**src/rtl/regwrite_arbiter.sv**
```systemverilog
// Arbitrates the register-file write port between the WB stage (fixed priority)
// and a small FIFO of MDU results, and tracks outstanding MDU destinations.
module regwrite_arbiter #(
  parameter int DEPTH = 2
) (
  input  logic        clk,
  input  logic        rst_n,
  input  logic        wb_we,
  input  logic [4:0]  wb_reg,
  input  logic [31:0] wb_data,
  input  logic        mdu_valid,
  input  logic [4:0]  mdu_reg,
  input  logic [31:0] mdu_data,
  output logic        mdu_ready,
  input  logic        issue_valid,
  input  logic [4:0]  issue_reg,
  output logic        RegWrite,
  output logic [4:0]  WriteReg,
  output logic [31:0] WriteData,
  output logic        grant_src,
  output logic [31:0] pending,
  output logic        hazard_err
);

  localparam int PW = (DEPTH > 1) ? $clog2(DEPTH) : 1;
  localparam int CW = $clog2(DEPTH + 1);

  logic [4:0]    fifo_reg  [DEPTH];
  logic [31:0]   fifo_data [DEPTH];
  logic [PW-1:0] wr_ptr, rd_ptr;
  logic [CW-1:0] count;
  logic [31:0]   pending_q, pending_nxt, set_vec, clr_vec;
  logic          hazard_q, hazard_nxt;
  logic          wb_act, nonempty, ready_int, push, pop;
  logic [4:0]    head_reg;
  logic [31:0]   head_data;

  function automatic logic [PW-1:0] next_ptr(input logic [PW-1:0] p);
    if (p == PW'(DEPTH - 1)) return '0;
    return p + PW'(1);
  endfunction

  assign wb_act    = wb_we && (wb_reg != 5'd0);
  assign nonempty  = (count != '0);
  assign ready_int = (count < CW'(DEPTH));
  assign push      = mdu_valid && ready_int;
  assign pop       = !wb_act && nonempty;
  assign head_reg  = fifo_reg[rd_ptr];
  assign head_data = fifo_data[rd_ptr];

  always_ff @(posedge clk) begin
    if (push) begin
      fifo_reg[wr_ptr]  <= mdu_reg;
      fifo_data[wr_ptr] <= mdu_data;
    end
  end

  always_ff @(posedge clk or negedge rst_n) begin
    if (!rst_n) begin
      wr_ptr <= '0;
      rd_ptr <= '0;
      count  <= '0;
    end else begin
      if (push) wr_ptr <= next_ptr(wr_ptr);
      if (pop)  rd_ptr <= next_ptr(rd_ptr);
      if (push && !pop)      count <= count + CW'(1);
      else if (!push && pop) count <= count - CW'(1);
    end
  end

  // Set is applied after clear so a same-cycle re-issue keeps the bit.
  always_comb begin
    set_vec = '0;
    clr_vec = '0;
    if (issue_valid && (issue_reg != 5'd0)) set_vec[issue_reg] = 1'b1;
    if (pop && (head_reg != 5'd0))          clr_vec[head_reg]  = 1'b1;
    pending_nxt    = (pending_q & ~clr_vec) | set_vec;
    pending_nxt[0] = 1'b0;
    hazard_nxt = hazard_q
               | (issue_valid && (issue_reg != 5'd0) && pending_q[issue_reg] && !clr_vec[issue_reg])
               | (wb_act && pending_q[wb_reg])
               | (mdu_valid && !pending_q[mdu_reg]);
  end

  always_ff @(posedge clk or negedge rst_n) begin
    if (!rst_n) begin
      pending_q <= '0;
      hazard_q  <= 1'b0;
    end else begin
      pending_q <= pending_nxt;
      hazard_q  <= hazard_nxt;
    end
  end

  // Outputs are gated by rst_n so they drop immediately on reset assertion.
  always_comb begin
    RegWrite  = 1'b0;
    WriteReg  = 5'd0;
    WriteData = 32'd0;
    grant_src = 1'b0;
    if (rst_n) begin
      if (wb_act) begin
        RegWrite  = 1'b1;
        WriteReg  = wb_reg;
        WriteData = wb_data;
      end else if (nonempty) begin
        RegWrite  = (head_reg != 5'd0);
        WriteReg  = head_reg;
        WriteData = head_data;
        grant_src = 1'b1;
      end
    end
  end

  assign mdu_ready  = rst_n && ready_int;
  assign pending    = rst_n ? pending_q : 32'd0;
  assign hazard_err = rst_n && hazard_q;

endmodule

```
**config.mk**
```make
export PLATFORM = asap7
export DESIGN_NAME = regwrite_arbiter
export DESIGN_NICKNAME = d
export VERILOG_FILES = /design/src/rtl/regwrite_arbiter.sv
export SDC_FILE = /design/constraint.sdc
export NUM_CORES = 1
export LEC_CHECK = 0
export BUFFER_PORTS_ARGS = -buffer_cell BUFx4_ASAP7_75t_R
export CAP_MARGIN = 20
export CORE_MARGIN = 2
export CORE_UTILIZATION = 43
export CORNER = TC
export CTS_CLUSTER_DIAMETER = 50
export DETAILED_ROUTE_END_ITERATION = 10
export HOLD_SLACK_MARGIN = 2.0
export PLACE_DENSITY = 0.63
export SLEW_MARGIN = 25
export SYNTH_ARGS = -nofsm -noshare
export SYNTH_HDL_FRONTEND = slang
export SYNTH_SLANG_ARGS = --single-unit
```
**constraint.sdc**
```tcl
# times in ps, capacitances in fF
create_clock -name clk -period 360 [get_ports clk]
set_input_delay 18 -clock clk [delete_from_list [all_inputs] [get_ports clk]]
set_output_delay 18 -clock clk [all_outputs]
set_load 5 [all_outputs]
```
# Yosys cells after proc, flatten, opt, wreduce, memory -nomap -nowiden
# Memories as Yosys holds them, arrays and structs flattened.
# Cells that the tools add are included.
[op_classes]
add_sub_neg = 4
n_lt_le_gt_ge = 7
mux = 39
bitwise = 6
reduce_logical = 25
[op_table]
columns = ["cell", "count"]
rows = [
  ["two-way mux 32 bit", 6],
  ["AND 32 bit", 1],
  ["NOT 32 bit", 1],
  ["OR 32 bit", 1],
  ["less-than comparator 5 x 6 -> 1 bit, second input constant", 4],
  ["two-way mux 1 bit", 22],
  ["binary-select mux 1 bit (select 5 bit)", 4],
  ["logical AND 1 bit", 15],
  ["two-way mux 5 bit", 3],
  ["nonzero test 5 bit", 3],
  ["demux 1 bit (select 5 bit)", 2],
  ["greater-or-equal comparator 5 x 1 -> 1 bit, second input constant", 2],
  ["zero test 1 bit", 5],
  ["two-way mux 2 bit", 2],
  ["nonzero test 2 bit", 2],
  ["OR 1 bit", 3],
  ["adder 1 bit, second input constant", 2],
  ["adder 2 x 1 -> 2 bit, second input constant", 1],
  ["less-than comparator 2 bit, second input constant", 1],
  ["subtractor 2 x 1 -> 2 bit, second input constant", 1],
]
[totals]
reg_bits = 36
ramBits = 74
input_bits = 84
output_inout_bits = 73
word_cells = 88
memories = 2
[memory_table]
columns = ["name", "words", "word_bits", "rd", "rd_clocked_by_memory_dff", "wr", "line_no", "text"]
rows = [
  ["fifo_data", 2, 32, 1, 0, 1, "29", "logic [31:0] fifo_data [DEPTH];"],
  ["fifo_reg", 2, 5, 1, 0, 1, "28", "logic [4:0] fifo_reg [DEPTH];"],
]

# Longest topological paths before layout
# Gate-level depths: netlist of the first run.
[logic_depth]
word_depth = 13
ltp_mapped = 10
ltp_nobuf = 8

# Least setup slack after synthesis of the first run
# Ideal clock, no wire load.
[synth_timing]
kind = "register to register"
from = "register rd_ptr"
to = "register hazard_q"
setup_time_ps = 8.5
arrival_time_ps = 336.0
setup_slack_ps = 15.5
path_stages_with_launch = 11
path_buffers = 2
path_cell_list = "DFFASRHQNx1 BUFx3 AND2x2 AO21x1 BUFx2 INVx1 AND3x1 AND5x1 OA222x2 NAND3x1 OA22x2"
[synth_via]
elab_chain_cells = 13
elab_cells_between_ends = 16
cone_classes = "2 x order compare; 5 x mux; 3 x bitwise; 5 x reduce/logical; 1 x memory"
[synth_rtl]
columns = ["element", "line_no", "text"]
rows = [
  ["start: declaration", "30", "logic [PW-1:0] wr_ptr, rd_ptr;"],
  ["start signal: assignment", "65", "if (pop) rd_ptr <= next_ptr(rd_ptr);"],
  ["memory (2 x 5 bit) *", "n/a", ""],
  ["less-than comparator 5 x 6 -> 1 bit (not written as such) / greater-or-equal comparator 5 x 1 -> 1 bit (equally long branches)", "76", "if (pop && (head_reg != 5'd0)) clr_vec[head_reg] = 1'b1;"],
  ["logical AND 1 bit (not written as such)", "76", ""],
  ["two-way mux 1 bit (not written as such)", "76", ""],
  ["demux 1 bit (select 5 bit)", "76", ""],
  ["two-way mux 32 bit *", "76", ""],
  ["binary-select mux 1 bit (select 5 bit) *", "80", "| (issue_valid && (issue_reg != 5'd0) && pending_q[issue_reg] && !clr_vec[issue_reg])"],
  ["two-way mux 1 bit (not written as such) *", "80", ""],
  ["zero test 1 bit *", "80", ""],
  ["logical AND 1 bit *", "80", ""],
  ["OR 1 bit *", "80", ""],
  ["OR 1 bit *", "81", "| (wb_act && pending_q[wb_reg])"],
  ["OR 1 bit *", "82", "| (mdu_valid && !pending_q[mdu_reg]);"],
  ["named net hazard_nxt", "33", "logic hazard_q, hazard_nxt;"],
  ["end signal: assignment", "91", "hazard_q <= hazard_nxt;"],
  ["end: declaration", "33", ""],
]
# The timed path passes the listed nets; every way through them passes the cells marked *. The select of a mux whose other input is x is not followed.
# A chain may end at the register's enable or synchronous reset.

# Final worst setup path of the first run
# Ends and elaborated chain as after synthesis.

==> results of run 1 <==
[routing by layer]
metal | share of wire, % | routed length (um)
M7 | 0 | 0
M5 | 5.4 | 163
M3 | 44 | 1320
M4 | 10 | 307
M2 | 40 | 1200
M6 | 0 | 0
[metrics by stage]
stage / setup slack, ps / hold slack [ps] / area, sq um / TNS [ps]
final: 2.81 / 4.31 / 130 / 0
after global routing: -7.07 / 2.00 / 130 / -12.4
after CTS: 0.488 / 2.03 / 129 / 0
after detailed placement: -5.13 / 27.5 / 119 / -5.13
after global placement: 1.32 / 27.4 / 119 / 0
after floorplan: 15.5 / -3.16 / 101 / 0
[worst paths after layout]
| path | depth (start not counted) | slack (ps) | start | to |
|---|---|---|---|---|
| setup / recovery | 10 | 3 | rd_ptr$_DFFE_PN0P_ | hazard_q$_DFF_PN0_ |
| hold / removal | 4 | 4 | issue_reg[2] | pending_q[26]$_DFF_PN0_ |
| setup reg to reg | 10 | 3 | rd_ptr$_DFFE_PN0P_ | hazard_q$_DFF_PN0_ |
| hold reg to reg | 1 | 61 | pending_q[20]$_DFF_PN0_ | pending_q[20]$_DFF_PN0_ |
| max in group asynchronous | 5 | 267 | rst_n | hazard_q$_DFF_PN0_ |
| min in group asynchronous | 4 | 10 | rst_n | wr_ptr$_DFFE_PN0P_ |
[cell families after synthesis]
logic type,share of synthesized area [%]
AND/OR/NAND/NOR,30.0
AO/OA/AOI/OAI,26.3
buffers and inverters,7.35
flip-flops,35.3
XOR/XNOR,0.965
other,0.0877
[area by class of cell]
| class | instances | area [sq um] |
|---|---|---|
| sequential | 110 | 35.2 |
| timing repair inverter | 1 | 0.0437 |
| multi-input combinational | 591 | 57.4 |
| inverter | 60 | 2.67 |
| clock buffer | 11 | 1.20 |
| tap | 110 | 3.21 |
| fill | 1266 | 95.2 |
| clock inverter | 5 | 1.14 |
| timing repair buffer | 297 | 27.6 |
| tie | 37 | 1.62 |
[cell usage after synthesis, types with 16 or more instances]
master / count / area [sq um]
NAND2x1: 118 / 10.3
OA211x2: 36 / 4.20
AO21x1: 117 / 10.2
NOR2x1: 75 / 6.56
AND3x1: 36 / 3.15
AND2x2: 58 / 5.07
OAI21x1: 20 / 2.33
OA21x2: 21 / 2.14
DFFASRHQNx1: 36 / 13.6
BUFx2: 59 / 4.30
AO32x1: 43 / 5.02
OR3x1: 16 / 1.40
DFFHQNx1: 74 / 21.6
INVx1: 60 / 2.62
[power by group through the flow]
stage | logic, mW | clock network [mW] | registers, mW
floorplan | 0.978 | 0 | 0.839
global placement | 1.24 | 0 | 0.864
detailed placement | 1.24 | 0 | 0.864
CTS | 1.31 | 0.210 | 0.846
global route | 1.38 | 0.217 | 0.859
finish | 1.33 | 0.207 | 0.849
[what timing repair did]
action	4_1_cts	5_1_grt
endpoints found under the hold margin	125	16
setup buffers	9	2
setup endpoints to repair	35	33
cloned	1	0
pin swaps	5	1
gates resized for setup	10	10
hold buffers	86	11
[worst reg2reg max path: cells and delay by family (launching register included)]
kind	cells	stage delay, ps
flip-flops	1	81
buffers and inverters	2	57
AO/OA/AOI/OAI	5	128
AND/OR/NAND/NOR	3	87
==> flow_summary.json, run 1 <==
{
  "clock_latency_ps": 71,
  "combPwrFrac_pct": 55.7,
  "diodes": 0,
  "ys_types": 35,
  "grt_pass1_wl_mm": 4.42,
  "post-route-util_pct": 57.7,
  "crit_path_top_delay_cell": "DFFASRHQNx1",
  "finalSetupViolations": 0,
  "clk_pin_slew_ps": 36,
  "cp.required_ps": 424,
  "dpl.hpwl_mm": 2.20,
  "power_switching_uw": 996,
  "grt_usage_pct": 9.45,
  "crit_family": "compound AO/OA/AOI/OAI gates",
  "drv_cap": 0,
  "io_pins": 157,
  "max_freq_ghz": 2.80,
  "crit_arrival_ps": 421,
  "synth-seq-cells": 110,
  "power.density_nw_per_um2": 18300,
  "clockBufferDepth": 2,
  "p_int_mw": 1.39,
  "tritoncts": "done",
  "fp.coreArea_sq_um": 225,
  "dieArea_sq_um": 370,
  "ir_drop_mv": 7.01,
  "worst_slew_pin_slew_ps": 155,
  "power_mw": 2.38,
  "status": "complete, no violations",
  "layout_common_cells": "163 x BUFx4, 118 x NAND2x1, 114 x AO21x1",
  "cp_num_buf_inv": 2,
  "initial_utilization_pct": 44.3,
  "grt-ovfl-total": 0,
  "via_per_inst": 7.25,
  "drtAntennaViolNets": 0,
  "cp_cell_sequence": "BUFx3 > AND2x4 > AO21x2 > BUFx3 > NOR3x2 > OA211x2 > AOI22x1 > OA21x2 > OR5x1 > OA22x2",
  "grt_max_degree": 69,
  "crit_fanout": 6,
  "instances_no_fill": 1222,
  "power.share.clock_pct": 8.7,
  "cts_root_buf": "BUFx4",
  "synth_seq_area_share_pct": 35.3,
  "grt_use_m2_pct": 23.0,
  "use_m3_pct": 17.6,
  "end_kind": "flip-flop",
  "gp_congestion": 0.626,
  "syn-cell-area_sq_um": 99.7,
  "largest_reg_flops": 64,
  "hold_path.class": "in -> reg",
  "port_buffers": 155,
  "top_usage_layer": "M2",
  "ys_warn_count": 1,
  "finalCritPeriodShare_pct": 99.2,
  "p_sw_share_pct": 41.8,
  "async_reset_ff_share_pct": 32.7,
  "htree_levels": 3,
  "max-slew-margin-rel_pct": 51.7,
  "clkSinkCount": 110,
  "synth_area_per_cell_sq_um": 0.121,
  "final_common_cell": "BUFx4",
  "chipHeight_um": 19.2,
  "die_x_um": 19.2,
  "max_stage_delay_ps": 81,
  "hold_viol": 0,
  "wirelength_mm": 3.00,
  "synthCells": 826,
  "wl_per_cell_um": 2.45,
  "start_kind": "flip-flop",
  "drt_iter0_drc": 280,
  "synth_ff_type": "DFFHQNx1",
  "clock_skew_ps": 7.66,
  "p_leak_nw": 107,
  "area_growth_pct": 30.4,
  "min_period_ps": 357,
  "drive_gt1_share_pct": 40.6,
  "sequentialPowerShare_pct": 35.6,
  "num_rows": 55,
  "cts_buffers": 9,
  "gr-usage-m4_pct": 2.58,
  "maxSlewViolCount": 0,
  "dp.cells": 1097,
  "critPathMostFrequentCell": "BUFx3",
  "routed-via-count": 8854,
  "rsz0062_at_grt": "true",
  "fin_nets": 1191,
  "dr.pass1.iters": 4,
  "critPathKind": "reg -> reg",
  "drc_errors": 0,
  "grt_pass1_vias": 7912
}
Note: power is estimated with default switching activity, not from simulation.
==> inputs of run 2 (changes only) <==
--- a/config.mk
+++ b/config.mk
@@ -8,12 +8,12 @@
 export BUFFER_PORTS_ARGS = -buffer_cell BUFx4_ASAP7_75t_R
 export CAP_MARGIN = 20
 export CORE_MARGIN = 2
-export CORE_UTILIZATION = 43
+export CORE_UTILIZATION = 57
 export CORNER = TC
 export CTS_CLUSTER_DIAMETER = 50
 export DETAILED_ROUTE_END_ITERATION = 10
 export HOLD_SLACK_MARGIN = 2.0
-export PLACE_DENSITY = 0.63
+export PLACE_DENSITY = 0.8
 export SLEW_MARGIN = 25
 export SYNTH_ARGS = -nofsm -noshare
 export SYNTH_HDL_FRONTEND = slang
==> flow_summary.json, run 2 (same netlist as run 1, synthesis figures left out) <==
{
  "clockBufferDepth": 2,
  "critPathKind": "reg -> out",
  "dieArea_sq_um": 297,
  "dr.pass1.iters": 4,
  "die_x_um": 17.2,
  "num_rows": 48,
  "port_buffers": 155,
  "grt_pass1_vias": 7893,
  "start_kind": "flip-flop",
  "fp.coreArea_sq_um": 171,
  "power.density_nw_per_um2": 18600,
  "ir_drop_mv": 5.98,
  "fin_nets": 1181,
  "crit_arrival_ps": 328,
  "max_freq_ghz": 2.89,
  "max-slew-margin-rel_pct": 50.9,
  "htree_levels": 3,
  "crit_fanout": 32,
  "drc_errors": 0,
  "crit_path_top_delay_cell": "DFFASRHQNx1",
  "end_kind": "output pin",
  "clock_skew_ps": 5.21,
  "diodes": 0,
  "drv_cap": 0,
  "wl_per_cell_um": 2.39,
  "grt_usage_pct": 11.3,
  "clock_latency_ps": 69,
  "status": "complete, no violations",
  "finalSetupViolations": 0,
  "wirelength_mm": 2.86,
  "chipHeight_um": 17.2,
  "clkSinkCount": 110,
  "drive_gt1_share_pct": 39.9,
  "grt_pass1_wl_mm": 4.31,
  "io_pins": 157,
  "tritoncts": "done",
  "cp.required_ps": 342,
  "final_area_sq_um": 129,
  "fin_tns_setup_ps": 0,
  "rsz0062_at_grt": "false",
  "cts_root_buf": "BUFx4",
  "cp_cell_sequence": "BUFx3 > INVx3 > BUFx4f > NAND2x1 > AO32x1 > BUFx4",
  "max_stage_delay_ps": 66,
  "drt_iter0_drc": 234,
  "routed-via-count": 9005,
  "cts_buffers": 9,
  "min_period_ps": 346,
  "hold_path.class": "in -> reg",
  "grt-ovfl-total": 0,
  "via_per_inst": 7.52,
  "grt_max_degree": 69,
  "hold_viol": 0,
  "crit_family": "buffers and inverters",
  "cp_num_buf_inv": 4,
  "holdWs_ps": 5.97,
  "finalCritPeriodShare_pct": 96.2,
  "dr_wl_m3_mm": 1.32,
  "dpl_cell_area_sq_um": 119,
  "final_common_cell": "BUFx4",
  "initial_utilization_pct": 58.4,
  "wl_m4_um": 433,
  "dpl.hpwl_mm": 2.12,
  "p_leak_nw": 106,
  "maxSlewViolCount": 0,
  "power_mw": 2.39,
  "largest_reg_flops": 64,
  "gp_congestion": 0.663,
  "wl_m2_um": 981,
  "clk_pin_slew_ps": 35,
  "drtAntennaViolNets": 0,
  "area_growth_pct": 28.9,
  "layout_common_cells": "164 x BUFx4, 118 x NAND2x1, 114 x AO21x1",
  "worst_slew_pin_slew_ps": 157
}
## run 2: changes by cell type in the layout (fill, tap and decap cells not counted), sizes merged
cell	delta
INV	-1
CKINVDC	-2
BUF	-8
## run 2: where the power goes
group	leakage [nW]	internal, mW	switching (mW)
combinational	78.7	0.626	0.681
clock	3.07	0.110	0.129
sequential	23.8	0.671	0.175
## run 2: layer usage
metal  up-vias  GRT usage [%]  share of wire, %
M1        3346              -                 -
M2        4668           26.1                34
M3         843           21.5                46
M4         144           4.19                15
M5           4           3.21               4.3
M6           0              0             0.070
M7           -              0                 0
## run 2: repair_timing
| action | in CTS | in global routing |
|---|---|---|
| resized for setup | 8 | 4 |
| setup buffers | 4 | 3 |
| pin swaps | 1 | 2 |
| endpoints found under the setup margin | 35 | 34 |
| hold buffers | 85 | 3 |
| hold endpoints to repair | 125 | 4 |
## run 2: metrics by stage
step | setup slack, ps | utilization, % | std cells
after floorplan | 15.5 | - | 861
after global placement | 12.2 | 69.6 | 1087
after detailed placement | 3.86 | 69.6 | 1087
after CTS | 0.820 | 75.0 | 1191
after global routing | 6.14 | 75.3 | 1197
final | 13.9 | 75.3 | 1197
## run 2: worst paths after layout
path	from	end	slack [ps]	cells past startpoint
worst min-delay path	mdu_data[12]	fifo_data[1][12]$_DFFE_PP_	6	4
worst min register to register	pending_q[20]$_DFF_PN0_	pending_q[20]$_DFF_PN0_	63	1
min in group asynchronous	rst_n	wr_ptr$_DFFE_PN0P_	10	4
max in group asynchronous	rst_n	pending_q[13]$_DFF_PN0_	298	4
worst max-delay path	rd_ptr$_DFFE_PN0P_	WriteData[7]	14	6
worst max register to register	rd_ptr$_DFFE_PN0P_	hazard_q$_DFF_PN0_	15	10
## run 2: worst reg2reg max path, stage delays in order (launching register included)
cell,delay (ps)
DFFASRHQNx1,66
BUFx3,27
AND2x2,24
AO21x2,30
BUFx3,27
NOR3x2,26
OA211x2,33
AOI22x1,11
OA21x2,29
OR5x1,46
OA22x2,27
## run 2: final cells by class
cell class / instances / area [sq um]
Sequential cell: 110 / 35.2
Clock buffer: 12 / 1.87
Inverter: 60 / 2.67
Fill cell: 903 / 42.2
Tap cell: 96 / 2.80
Tie cell: 37 / 1.62
Clock inverter: 3 / 0.539
Multi-Input combinational cell: 591 / 57.3
Timing Repair Buffer: 288 / 26.6
==> inputs of run 3 (changes only) <==
--- a/config.mk
+++ b/config.mk
@@ -8,13 +8,13 @@
 export BUFFER_PORTS_ARGS = -buffer_cell BUFx4_ASAP7_75t_R
 export CAP_MARGIN = 20
 export CORE_MARGIN = 2
-export CORE_UTILIZATION = 57
+export CORE_UTILIZATION = 30
 export CORNER = TC
+export CTS_BUF_LIST = BUFx4_ASAP7_75t_R BUFx8_ASAP7_75t_R
 export CTS_CLUSTER_DIAMETER = 50
 export DETAILED_ROUTE_END_ITERATION = 10
 export HOLD_SLACK_MARGIN = 2.0
-export PLACE_DENSITY = 0.8
-export SLEW_MARGIN = 25
+export PLACE_DENSITY = 0.47
 export SYNTH_ARGS = -nofsm -noshare
 export SYNTH_HDL_FRONTEND = slang
 export SYNTH_SLANG_ARGS = --single-unit
==> flow_summary.json, run 3 (same netlist as run 1, synthesis figures left out) <==
{
  "status": "complete, but fails checks",
  "violations": "negative setup slack",
  "port_buffers": 155,
  "final_common_cell": "BUFx4",
  "largest_reg_flops": 64,
  "power.density_nw_per_um2": 18200,
  "crit_arrival_ps": 353,
  "critPathKind": "reg -> out",
  "final_area_sq_um": 133,
  "hold_viol": 0,
  "start_kind": "flip-flop",
  "drc_errors": 0,
  "max_freq_ghz": 2.70,
  "p_leak_nw": 108,
  "power_switching_mw": 1.02,
  "worstSetupEndpoint": "RegWrite",
  "cts_root_buf": "BUFx4",
  "drive_gt1_share_pct": 42.1,
  "dpl.hpwl_mm": 2.52,
  "drt_iter0_drc": 187,
  "worst_slew_pin_slew_ps": 170,
  "htree_levels": 3,
  "wl_m2_mm": 1.47,
  "dr_wl_m3_mm": 1.50,
  "min_period_ps": 371,
  "fin_nets": 1221,
  "layout_common_cells": "164 x BUFx4, 124 x BUFx2, 117 x NAND2x1",
  "rsz0062_at_grt": "true",
  "rrSetupSlack_ps": 2,
  "fin_ws_ps": -11.0,
  "worstReg2RegEnd": "hazard_q$_DFF_PN0_",
  "finalSetupViolations": 1,
  "crit-reg2reg-launch": "rd_ptr$_DFFE_PN0P_",
  "clkSinkCount": 110,
  "grt_pass1_wl_mm": 5.00,
  "combPwrFrac_pct": 56.8,
  "routed-via-count": 9008,
  "ir_drop_mv": 4.07,
  "max-slew-margin-rel_pct": 47.0,
  "clockBufferDepth": 2,
  "clock_latency_ps": 72,
  "clk_pin_slew_ps": 32,
  "drtAntennaViolNets": 0,
  "io_pins": 157,
  "grt_max_degree": 69,
  "fillCellCount": 1743,
  "grt_pass1_vias": 8039,
  "wirelength_mm": 3.41,
  "fp.coreArea_sq_um": 323,
  "num_rows": 66,
  "fin_tns_setup_ps": -11.0,
  "area_growth_pct": 32.9,
  "chipHeight_um": 22.2,
  "wl_m4_um": 290,
  "dpl_cell_area_sq_um": 120,
  "dr.pass1.iters": 4,
  "cp.required_ps": 342,
  "gp_congestion": 0.584,
  "p_sw_share_pct": 42.0,
  "via_per_inst": 7.08,
  "crit_path_start": "rd_ptr$_DFFE_PN0P_",
  "cts_buffers": 9,
  "die_x_um": 22.2,
  "dieArea_sq_um": 494,
  "sequentialPowerShare_pct": 35.3,
  "clock_skew_ps": 5.83,
  "drv_cap": 0,
  "end_kind": "output pin",
  "wl_per_cell_um": 2.68,
  "p_int_mw": 1.40,
  "hold_path.class": "in -> reg",
  "diodes": 0,
  "initial_utilization_pct": 30.8,
  "tritoncts": "done",
  "power.share.clock_pct": 7.9,
  "maxSlewViolCount": 0,
  "crit_fanout": 7,
  "finalCritPeriodShare_pct": 103,
  "grt_usage_pct": 8.08,
  "r2r.worst_path.cells": 11,
  "grt-ovfl-total": 0
}
==> run 3: cell types whose count changed in the layout (fill, tap and decap cells not counted), sizes merged <==
| cell | before | now |
|---|---|---|
| CKINVDC | 1 | 2 |
| BUF | 300 | 338 |
| INV | 62 | 63 |
==> run 3: per-layer routing <==
metal | GRT usage [%] | vias up | share of wire (%)
M2 | 19.9 | 4910 | 43
M7 | 0 | - | 0
M4 | 2.68 | 127 | 8.5
M3 | 14.5 | 544 | 44
M6 | 0 | 0 | 0
M1 | - | 3427 | -
M5 | 2.50 | 0 | 4.3
==> run 3: stage by stage <==
stage               util [%]  setup slack, ps  cells  power, mW  hold slack (ps)
global route            41.0            -22.6   1273       2.51             2.23
finish                  41.0            -11.0   1273       2.42             7.18
CTS                     40.5            -12.9   1260       2.41             2.18
floorplan                  -             15.5    861       1.82            -3.16
detailed placement      37.1             13.8   1123       2.14             26.4
global placement        37.1             16.8   1123       2.14             26.1
==> run 3: worst min path at each step <==
stage / startpoint / endpoint / slack, ps / cells after the start
after floorplan: rst_n / count[0]$_DFFE_PN0P_ / -3 / 0
after global placement: rst_n / pending_q[26]$_DFF_PN0_ / 26 / 1
after detailed placement: rst_n / pending_q[14]$_DFF_PN0_ / 26 / 1
after CTS: mdu_data[19] / fifo_data[0][19]$_DFFE_PP_ / 2 / 4
after global routing: mdu_data[29] / fifo_data[1][29]$_DFFE_PP_ / 2 / 4
final: issue_reg[4] / pending_q[5]$_DFF_PN0_ / 7 / 4
==> run 3: timing repair <==
item | in CTS | in global routing
pin swaps | 7 | 13
setup buffers | 9 | 2
endpoints found under the hold margin | 127 | 15
endpoints found under the setup margin | 34 | 37
gates resized for setup | 10 | 10
hold buffers | 113 | 11
==> run 3: power groups by stage <==
stage / clock (mW) / combinational (mW) / sequential, mW
floorplan: 0 / 0.978 / 0.839
global placement: 0 / 1.27 / 0.870
detailed placement: 0 / 1.27 / 0.868
CTS: 0.199 / 1.36 / 0.851
global route: 0.208 / 1.44 / 0.864
finish: 0.192 / 1.37 / 0.853
==> run 3: critical path, cell delays in order (launching register included) <==
cell and delay, ps:
DFFASRHQNx1 85, INVx2 24, BUFx6f 24, BUFx6f 17, AO21x1 24, BUFx3 21, AO32x1 35, INVx1 10
OA21x2 23, BUFx6f 19
==> run 3: layout make-up <==
cell class | count | area (sq um) | area share (%)
flip-flops and latches | 110 | 35.2 | 26.6
inverters | 60 | 2.64 | 1.99
repair buffers | 328 | 29.8 | 22.5
well taps | 132 | 3.85 | 2.90
multi-input cells | 591 | 57.5 | 43.4
clock inverters | 5 | 0.933 | 0.704
tie cells | 37 | 1.62 | 1.22
clock buffers | 10 | 1.02 | 0.770
